===== src/rtl/cpu_hatch_arbiter.sv =====
// Two-requester arbiter for the shared instruction-memory (hatch) read port.
// Round-robin with bounded bursts; a fixed-latency pipe routes each return to its issuer.
module cpu_hatch_arbiter #(
  parameter int LATENCY = 1,
  parameter int BURST   = 4
) (
  input  logic        clk,
  input  logic        rst_b,
  input  logic        req_0,
  input  logic [31:0] addr_0,
  output logic        gnt_0,
  output logic        rvalid_0,
  output logic [47:0] rdata_0,
  input  logic        req_1,
  input  logic [31:0] addr_1,
  output logic        gnt_1,
  output logic        rvalid_1,
  output logic [47:0] rdata_1,
  output logic        hatch_en,
  output logic [31:0] hatch_address,
  input  logic [47:0] hatch_instruction
);

  // Handshake: a requester holds req_N with addr_N stable until gnt_N is high in the
  // same cycle (the grant cycle); the read returns exactly LATENCY cycles later on
  // rvalid_N/rdata_N. There is no back-pressure on the return path.

  localparam logic [3:0] BURST_C = 4'(BURST);

  logic                last, last_nxt;
  logic [3:0]          cnt, cnt_nxt;
  logic                grant, win;
  logic                req_last, req_other;
  logic [LATENCY-1:0]  pipe_v, pipe_id;
  logic [31:0]         addr_q;
  logic [47:0]         rdata_0_q, rdata_1_q;

  assign req_last  = last ? req_1 : req_0;
  assign req_other = last ? req_0 : req_1;

  // State register: arbitration state, return pipe and held output copies.
  always_ff @(posedge clk) begin
    if (!rst_b) begin
      last      <= 1'b1;
      cnt       <= 4'd0;
      pipe_v    <= '0;
      pipe_id   <= '0;
      addr_q    <= 32'd0;
      rdata_0_q <= 48'd0;
      rdata_1_q <= 48'd0;
    end else begin
      last       <= last_nxt;
      cnt        <= cnt_nxt;
      pipe_v[0]  <= grant;
      pipe_id[0] <= win;
      for (int i = 1; i < LATENCY; i++) begin
        pipe_v[i]  <= pipe_v[i-1];
        pipe_id[i] <= pipe_id[i-1];
      end
      if (grant)    addr_q    <= hatch_address;
      if (rvalid_0) rdata_0_q <= hatch_instruction;
      if (rvalid_1) rdata_1_q <= hatch_instruction;
    end
  end

  // Next-state logic. cnt == 0 means no burst is in progress (after reset or an idle
  // cycle), so the side that did not win last gets first pick.
  always_comb begin
    grant    = 1'b0;
    win      = last;
    last_nxt = last;
    cnt_nxt  = cnt;
    if (req_last && (cnt != 4'd0) && (cnt < BURST_C)) begin
      grant   = 1'b1;
      cnt_nxt = cnt + 4'd1;
    end else if (req_other) begin
      grant    = 1'b1;
      win      = ~last;
      last_nxt = ~last;
      cnt_nxt  = 4'd1;
    end else if (req_last) begin
      grant = 1'b1;
      if (cnt < BURST_C) cnt_nxt = cnt + 4'd1;
    end else begin
      cnt_nxt = 4'd0;
    end
    if (!rst_b) grant = 1'b0;
  end

  // Outputs: grants and memory strobe, plus pass-through of returning data.
  always_comb begin
    gnt_0         = grant & ~win;
    gnt_1         = grant & win;
    hatch_en      = grant;
    hatch_address = grant ? (win ? addr_1 : addr_0) : addr_q;
    rvalid_0      = rst_b & pipe_v[LATENCY-1] & ~pipe_id[LATENCY-1];
    rvalid_1      = rst_b & pipe_v[LATENCY-1] & pipe_id[LATENCY-1];
    rdata_0       = rvalid_0 ? hatch_instruction : rdata_0_q;
    rdata_1       = rvalid_1 ? hatch_instruction : rdata_1_q;
  end

endmodule


===== config.mk =====
export PLATFORM = ihp-sg13g2
export DESIGN_NAME = cpu_hatch_arbiter
export DESIGN_NICKNAME = d
export VERILOG_FILES = /design/src/rtl/cpu_hatch_arbiter.sv
export SDC_FILE = /design/constraint.sdc
export NUM_CORES = 1
export LEC_CHECK = 0
export BUFFER_PORTS_ARGS = -buffer_cell sg13g2_buf_2
export CORE_MARGIN = 22
export CORE_UTILIZATION = 52
export DETAILED_ROUTE_END_ITERATION = 6
export GPL_ROUTABILITY_DRIVEN = 0
export GPL_TIMING_DRIVEN = 0
export PLACE_DENSITY = 0.83
export REMOVE_ABC_BUFFERS = 1
export SKIP_CTS_REPAIR_TIMING = 1
export SLEW_MARGIN = 20
export SYNTH_ARGS = -nofsm -noshare
export SYNTH_HDL_FRONTEND = slang
export SYNTH_SLANG_ARGS = --single-unit

===== constraint.sdc =====
create_clock -name clk -period 1.3 [get_ports clk]
set_input_delay 0.065 -clock clk [delete_from_list [all_inputs] [get_ports clk]]
set_output_delay 0.065 -clock clk [all_outputs]
set_load 0.01 [all_outputs]

==> impl_metrics.toml, run 1 <==
[status]
status = "complete, but fails checks"
violations = "max-fanout violations, negative setup slack"

[pwr]
ir_drop_mv = 9.18
p_int_mw = 10.4
pwr-share-clk = 0.412
pwr-share-comb = 0.127
p_leak_nw = 430
power_density_nw_per_um2 = 646
swShare = 0.197
p_total_mw = 13.0
p_sw_mw = 2.55
seqPwrFrac = 0.461

[drt]
wl_per_cell_microns = 34.7
vias_per_cell = 6.19
drt-pass1-iter-count = 5
drc = 0
drtIter0Drc = 663
drt_wl_total_mm = 44.7
vias = 7972
drtAntennaViolNets = 0

[flow_run]
max_cap_violations = 0

[sta]
worst_pin_slew_ns = 0.222
setup-violations-final = 112
slew_viol_final = 0
timing.final.crit_share = 1.27
timing.fmax_mhz = 607
holdWs_ns = 0.00299
setup_tns_ns = -10.38
max_slew_margin = 0.911
finalHoldViolCount = 0
rsz0062_at_grt = "yes"
period_minus_slack_ns = 1.65
fanout_violations = 1
setup_ws_ns = -0.347
skew_ns = 0.0100

[setup_path]
critPathLaunch = "cnt[1]$_SDFFE_PN0P_"
cp_max_fo = 8
r2r-start = "pipe_id$_SDFF_PN0_"
start_kind = "flop"
regToRegSetupSlack_ns = 0.01
cp.arrival_ns = 1.58
path_class = "reg2out"
required_ns = 1.24
r2r_cells = 9
reg2reg_to = "rdata_1_q[46]$_SDFF_PN0_"
end_kind = "primary output"

[synthesis]
synthTopCellsByArea = "dfrbpq_1 (54%), mux2_1 (13%), and2_1 (7.5%)"
synth_simple_gate_area_frac = 0.240
synth_cells = 633
synth_comb_area_leader = "simple AND/OR/NAND/NOR gates"
synth_compound_area_frac = 0.00792
synthDistinctLibCells = 25
ys_seq_elements = 135
synth_top_cell_by_area = "dfrbpq_1"
synthesis.area_sq_um = 12100
synth_area_per_cell_sq_um = 19.2
synthMuxAreaShare = 0.148
synth_seq_area_share = 0.545
ys_warn_count = 1
synth_top_area_share = 0.545
synth_xor_area_frac = 0

[placed_design]
dp_cells = 1038
placed_cell_area_sq_um = 15300
dp_slack_ns = -0.909
port-buffer-count = 248
hpwl_mm = 24.5

[clocking]
clockBufferDepth = 3
clock_latency_ns = 0.37
cts_made_buffers = 49
tritoncts = "built"
cts_root_buf = "buf_8"
clock-sinks = 135
htreeDepth = 5
clkTransAtPathRegs_ns = 0.02

[final_layout]
layout_common_cells = "buf_2 (253), tiehi (135), buf_1 (135)"
nets = 1398
final_core_util = 0.868
final_common_cell = "buf_2"
synthToLayoutAreaGrowth_pct = 65.1
drive_above_1_share = 0.286
finish.instance_area_sq_um = 20000
instances_no_fill = 1287
antenna_cells = 0

[hold_path]
hold_path_class = "in2reg"
min_from = "addr_1[30]"
hold_depth = 4
whs_endpoint = "addr_q[30]$_SDFFE_PN0P_"

[grt]
grt_max_degree = 17
gr-usage-all-layers = 0.107
grt_pass1_vias = 6230
antenna_found_initial = 0
grt-ovfl-total = 0
grt_pass1_wl_mm = 46.6

[floorplan]
coreArea_sq_um = 23100
initial_core_util = 0.526
taps = 0
io_pins = 249
fp-row-count = 40
dieArea_sq_um = 38700
die-height_microns = 197
dieWidth_microns = 197
==> registers in the layout, indices dropped and copies added (netlist names) <==
signal	cells
pipe_id	1
rdata_1_q	48
cnt	4
pipe_v	1
addr_q	32
rdata_0_q	48
last	1
==> cells in the mapped netlist <==
cell        n
o21ai_1     6
nand3_1    66
and2_1    100
and3_1      1
dfrbpq_1  135
mux2_1     88
buf_8       5
a221oi_1    1
buf_1      17
inv_1       9
a21oi_1     3
nand2_1    67
nor2_1      4
mux2_2     10
inv_8       1
buf_4       7
or2_1       5
tiehi       1
nor2b_1     3
nor3_2      1
buf_2      28
nand4_1    66
nor3_1      6
nand2b_1    2
buf_16      1
==> cell families after synthesis <==
logic type	count (synthesis)
AOI/OAI and AO/OA	10
buffers and inverters	68
DFF	135
muxes	98
other	1
and+or+nand+nor	321
==> worst max-delay path, stage by stage (launching register included) <==
cell      delay [ns]
dfrbpq_1        0.20
or2_1           0.16
nand4_1         0.07
buf_4           0.11
buf_8           0.09
buf_4           0.12
nand4_1         0.23
nand3_1         0.13
buf_2           0.12
==> metal layers <==
layer | vias to the layer above | track usage | wire length (microns)
Metal1 | 3479 | - | -
Metal2 | 3899 | 0.248 | 22000
Metal3 | 568 | 0.187 | 18800
Metal4 | 26 | 0.000806 | 3600
Metal5 | - | 0 | 246
==> cell type report <==
class                      count  area, sq um
clock buffer                  49         1500
clock inverter                 7         38.1
fill                         611         3040
inverter                      10         68.9
multi-input combinational    429         4810
sequential                   135         6620
tie                          135          980
timing repair buffer         522         6020
==> power groups by stage <==
stage | logic [mW] | registers (mW) | clock network [mW]
after floorplan | 0.577 | 5.98 | 0
after global placement | 1.09 | 6.00 | 0
after detailed placement | 1.12 | 6.00 | 0
after CTS | 1.13 | 5.96 | 5.24
after global routing | 1.73 | 5.98 | 5.53
final | 1.65 | 5.98 | 5.33
==> how the worst max path moves through the flow <==
stage,cells after the start,to,slack [ns]
4_1_cts,11,rdata_1[44],-0.89
3_3_place_gp,4,rdata_1_q[15]$_SDFF_PN0_,-2.93
3_5_place_dp,11,rdata_1_q[29]$_SDFF_PN0_,-0.91
6_report,8,hatch_address[6],-0.35
5_1_grt,8,hatch_address[6],-0.40
2_1_floorplan,3,rdata_1_q[0]$_SDFF_PN0_,-1.0
(Power assumes the default switching activity.)
==> inputs of run 2 (changes only) <==
SETUP_SLACK_MARGIN = 0.05   (was not set)
SKIP_CTS_REPAIR_TIMING = not set   (was 1)
==> impl_metrics.toml, run 2 (same netlist as run 1, synthesis figures left out) <==
[sta]
max_slew_margin = 0.902
skew_ns = 0.0136
rsz0062_at_grt = "yes"
holdWs_ns = 0.0255
fanout_violations = 1
worst_pin_slew_ns = 0.247
slew_viol_final = 0
setup_tns_ns = -22.37
setup_ws_ns = -0.373
setup-violations-final = 156
finalHoldViolCount = 0
timing.fmax_mhz = 598
timing.final.crit_share = 1.29
period_minus_slack_ns = 1.67

[placed_design]
port-buffer-count = 248
hpwl_mm = 24.5
dp_slack_ns = -0.909
dp_cells = 1038

[flow_run]
max_cap_violations = 0

[grt]
grt-ovfl-total = 0
grt_pass1_wl_mm = 68.1
antenna_found_initial = 0
grt_max_degree = 17
grt_pass1_vias = 8185
gr-usage-all-layers = 0.160

[final_layout]
antenna_cells = 0
largestRegisters = "rdata_0_q (48), rdata_1_q (48), addr_q (32)"
final_common_cell = "buf_2"
drive_above_1_share = 0.282
layout_common_cells = "buf_2 (245), buf_1 (243), tiehi (135)"
instances_no_fill = 1433
nets = 1544
synthToLayoutAreaGrowth_pct = 81.1

[pwr]
pwr-share-clk = 0.404
p_leak_nw = 374
power_density_nw_per_um2 = 613
p_int_mw = 10.6
swShare = 0.213
p_sw_mw = 2.88
seqPwrFrac = 0.445
ir_drop_mv = 9.81
pwr-share-comb = 0.151

[drt]
wl_per_cell_microns = 41.1
drt-pass1-iter-count = 5
drc = 0
drtIter0Drc = 1209
drtAntennaViolNets = 0
vias = 9560
drt_wl_total_mm = 58.9
vias_per_cell = 6.67

[floorplan]
coreArea_sq_um = 23100
fp-row-count = 40
initial_core_util = 0.526
dieArea_sq_um = 38700
dieWidth_microns = 197
die-height_microns = 197
io_pins = 249
taps = 0

[clocking]
cts_root_buf = "buf_8"
tritoncts = "built"
cts_made_buffers = 49
htreeDepth = 5
clock-sinks = 135
clockBufferDepth = 3
clock_latency_ns = 0.38
clkTransAtPathRegs_ns = 0.02

[setup_path]
cp_max_fo = 8
start_kind = "flop"
end_kind = "primary output"
path_class = "reg2out"
required_ns = 1.24
cp.arrival_ns = 1.61

[status]
violations = "max-fanout violations, negative setup slack"
status = "complete, but fails checks"

[hold_path]
hold_path_class = "in2reg"
-- run 2: cell count changes in the layout (fill, tap and decap cells not counted), moves of 7 or more --
cell           delta
buf_1           +108
buf_2             -8
mux2_1            -7
buf_16            +9
buf_8            +26
dlygate4sd3_1    +12
mux2_2            +7
-- run 2: metal layers --
metal | wire, microns | track usage | up-vias | part of all wire
Metal5 | 329 | 0.000810 | - | 0.0056
Metal1 | - | - | 3770 | -
Metal2 | 25300 | 0.408 | 4540 | 0.43
Metal3 | 23000 | 0.230 | 1176 | 0.39
Metal4 | 10300 | 0.0232 | 74 | 0.17
-- run 2: power groups by stage --
stage          clock (mW)  combinational (mW)  sequential [mW]
2_1_floorplan           0               0.577             5.98
3_3_place_gp            0                1.09             6.00
3_5_place_dp            0                1.12             6.00
4_1_cts              5.24                1.58             5.96
5_1_grt              5.60                2.10             6.00
6_report             5.45                2.03             6.00
-- run 2: critical path, cell delays in order, from the launching register on --
cell and delay, ns:
dfrbpq_2 0.20, or2_1 0.17, o21ai_1 0.12, buf_4 0.15, buf_16 0.09, buf_1 0.08, nand4_1 0.22, nand3_1 0.10
buf_2 0.11
-- run 2: metrics by stage --
stage,util,power [mW],area [sq um]
after floorplan,-,6.56,12500
after CTS,0.893,12.8,20600
after global placement,0.638,7.09,14700
after global routing,0.952,13.7,22000
after detailed placement,0.663,7.12,15300
final,0.952,13.5,22000
-- run 2: area by class of cell --
| class | instances | area [sq um] |
|---|---|---|
| Inverter | 10 | 74.4 |
| Clock buffer | 49 | 1500 |
| Timing Repair Buffer | 668 | 7930 |
| Multi-Input combinational cell | 429 | 4830 |
| Tie cell | 135 | 980 |
| Clock inverter | 7 | 38.1 |
| Sequential cell | 135 | 6620 |
| Fill cell | 379 | 1100 |
-- run 2: path summary, 6_finish.rpt --
kind                            from                       to  slack [ns]  cells after the start
max              cnt[3]$_SDFFE_PN0P_        hatch_address[19]       -0.37                      8
max reg2reg      cnt[3]$_SDFFE_PN0P_  addr_q[10]$_SDFFE_PN0P_       -0.32                     12
min reg2reg  addr_q[23]$_SDFFE_PN0P_  addr_q[23]$_SDFFE_PN0P_        0.34                      2
min                       addr_0[30]  addr_q[30]$_SDFFE_PN0P_        0.03                      4
-- run 2: repair_timing --
| item | 4_1_cts | 5_1_grt |
|---|---|---|
| pin swaps | 72 | 38 |
| hold endpoints to repair | 77 | 0 |
| hold buffers | 99 | 0 |
| setup buffers | 149 | 125 |
| gates resized for setup | 147 | 83 |
| setup endpoints to repair | 259 | 156 |
==> inputs of run 3 (changes only) <==
CORE_UTILIZATION = 47   (was 52)
PLACE_DENSITY = 0.79   (was 0.83)
clock period = 1.44 ns   (was 1.3 ns; I/O delays follow)
==> impl_metrics.toml, run 3 (same netlist as run 1, synthesis figures left out) <==
[pwr]
ir_drop_mv = 8.25
p_leak_nw = 550
p_total_mw = 11.8
power_density_nw_per_um2 = 572

[clocking]
cts_root_buf = "buf_8"
htreeDepth = 5
clock_latency_ns = 0.38
clock-sinks = 135
clkTransAtPathRegs_ns = 0.02
tritoncts = "built"
cts_made_buffers = 49
clockBufferDepth = 3

[sta]
max_slew_margin = 0.905
setup-violations-final = 36
skew_ns = 0.0154
rsz0062_at_grt = "yes"
fanout_violations = 1
slew_viol_final = 0
setup_tns_ns = -5.90
period_minus_slack_ns = 1.66
holdWs_ns = 0.0196
timing.fmax_mhz = 603
worst_pin_slew_ns = 0.238
setup_ws_ns = -0.219
timing.final.crit_share = 1.15
finalHoldViolCount = 0

[setup_path]
end_kind = "primary output"
worstPathCellList = "or2_1 > o21ai_1 > buf_4 > buf_8 > nand4_1 > nand3_1 > buf_2"
path_class = "reg2out"
required_ns = 1.37
cp.arrival_ns = 1.59
start_kind = "flop"
cp_slowest_cell = "o21ai_1"
critPathBufInv = 3
cp_top_family = "simple AND/OR/NAND/NOR gates"
cp_max_fo = 8
critPathMaxStageDelay_ns = 0.24

[floorplan]
initial_core_util = 0.477
coreArea_sq_um = 25500
dieWidth_microns = 205
fp-row-count = 42
taps = 0
dieArea_sq_um = 41900
die-height_microns = 205
io_pins = 249

[flow_run]
max_cap_violations = 0

[drt]
vias = 8437
wl_per_cell_microns = 35.9
drt-pass1-iter-count = 5
vias_per_cell = 6.26
drtAntennaViolNets = 0
drtIter0Drc = 873
drt_wl_total_mm = 48.5
drc = 0

[status]
violations = "max-fanout violations, negative setup slack"
status = "complete, but fails checks"

[grt]
gr-usage-all-layers = 0.135
grt-ovfl-total = 0
grt_pass1_vias = 7709
grt_max_degree = 17
antenna_found_initial = 0
grt_pass1_wl_mm = 62.6

[final_layout]
drive_above_1_share = 0.288
instances_no_fill = 1348
antenna_cells = 0
final_common_cell = "buf_2"
synthToLayoutAreaGrowth_pct = 70.5
layout_common_cells = "buf_2 (264), buf_1 (165), tiehi (135)"
fillerInstances = 767
nets = 1459
largestRegisters = "rdata_0_q (48), rdata_1_q (48), addr_q (32)"

[placed_design]
dp_cells = 1038
hpwl_mm = 24.5
port-buffer-count = 248

[hold_path]
hold_path_class = "in2reg"
[run 3: cell count changes in the layout (fill, tap and decap cells not counted), moves of 3 or more]
| cell | previous run | this run |
|---|---|---|
| buf_1 | 243 | 165 |
| buf_2 | 245 | 264 |
| buf_8 | 82 | 63 |
| buf_16 | 39 | 28 |
| mux2_1 | 80 | 86 |
| mux2_2 | 18 | 12 |
| dlygate4sd3_1 | 99 | 102 |
[run 3: through the flow]
stage                     instance area [sq um]   util  setup WS (ns)
after floorplan                           12500      -         -0.858
after global placement                    14700  0.578          -2.81
after detailed placement                  15300  0.601         -0.508
after CTS                                 20000  0.785        -0.0865
after global routing                      20700  0.813         -0.296
final                                     20700  0.813         -0.219
[run 3: power by group]
group	internal (mW)	switching, mW
sequential	5.33	0.0716
combinational	0.827	0.780
clock	3.31	1.51
[run 3: final cells by class]
type,count,area (sq um),area share
clock buffers,49,1500,0.0727
clock inverters,7,38.1,0.00184
inverters,10,68.9,0.00333
multi-input cells,429,4820,0.233
flip-flops and latches,135,6620,0.320
tie cells,135,980,0.0474
repair buffers,583,6660,0.322
[run 3: final timing paths]
check / to / depth (start not counted) / slack (ns) / from
hold / removal: rdata_1_q[6]$_SDFF_PN0_ / 3 / 0.02 / hatch_instruction[6]
setup / recovery: hatch_address[1] / 7 / -0.22 / cnt[2]$_SDFFE_PN0P_
hold reg to reg: addr_q[3]$_SDFFE_PN0P_ / 2 / 0.32 / addr_q[3]$_SDFFE_PN0P_
setup reg to reg: addr_q[18]$_SDFFE_PN0P_ / 12 / -0.14 / cnt[2]$_SDFFE_PN0P_
[run 3: tightest hold or removal path: cells and delay by family]
family	cells	cell delay (ns)
muxes	1	0.13
and+or+nand+nor	1	0.07
buffers and inverters	1	0.07
[run 3: per-layer routing]
| layer | up-vias | GRT usage | wire, microns | share of wire |
|---|---|---|---|---|
| Metal2 | 4018 | 0.346 | 23100 | 0.48 |
| Metal4 | 31 | 0.0139 | 6070 | 0.13 |
| Metal1 | 3593 | - | - | - |
| Metal5 | - | 0 | 153 | 0.0032 |
| Metal3 | 795 | 0.198 | 19200 | 0.40 |
[run 3: what timing repair did]
action | 4_1_cts | 5_1_grt
pin swaps | 59 | 22
endpoints found under the hold margin | 92 | 1
setup endpoints to repair | 156 | 140
cloned | 0 | 0
hold buffers | 101 | 1
setup buffers | 103 | 61
resized for setup | 118 | 41
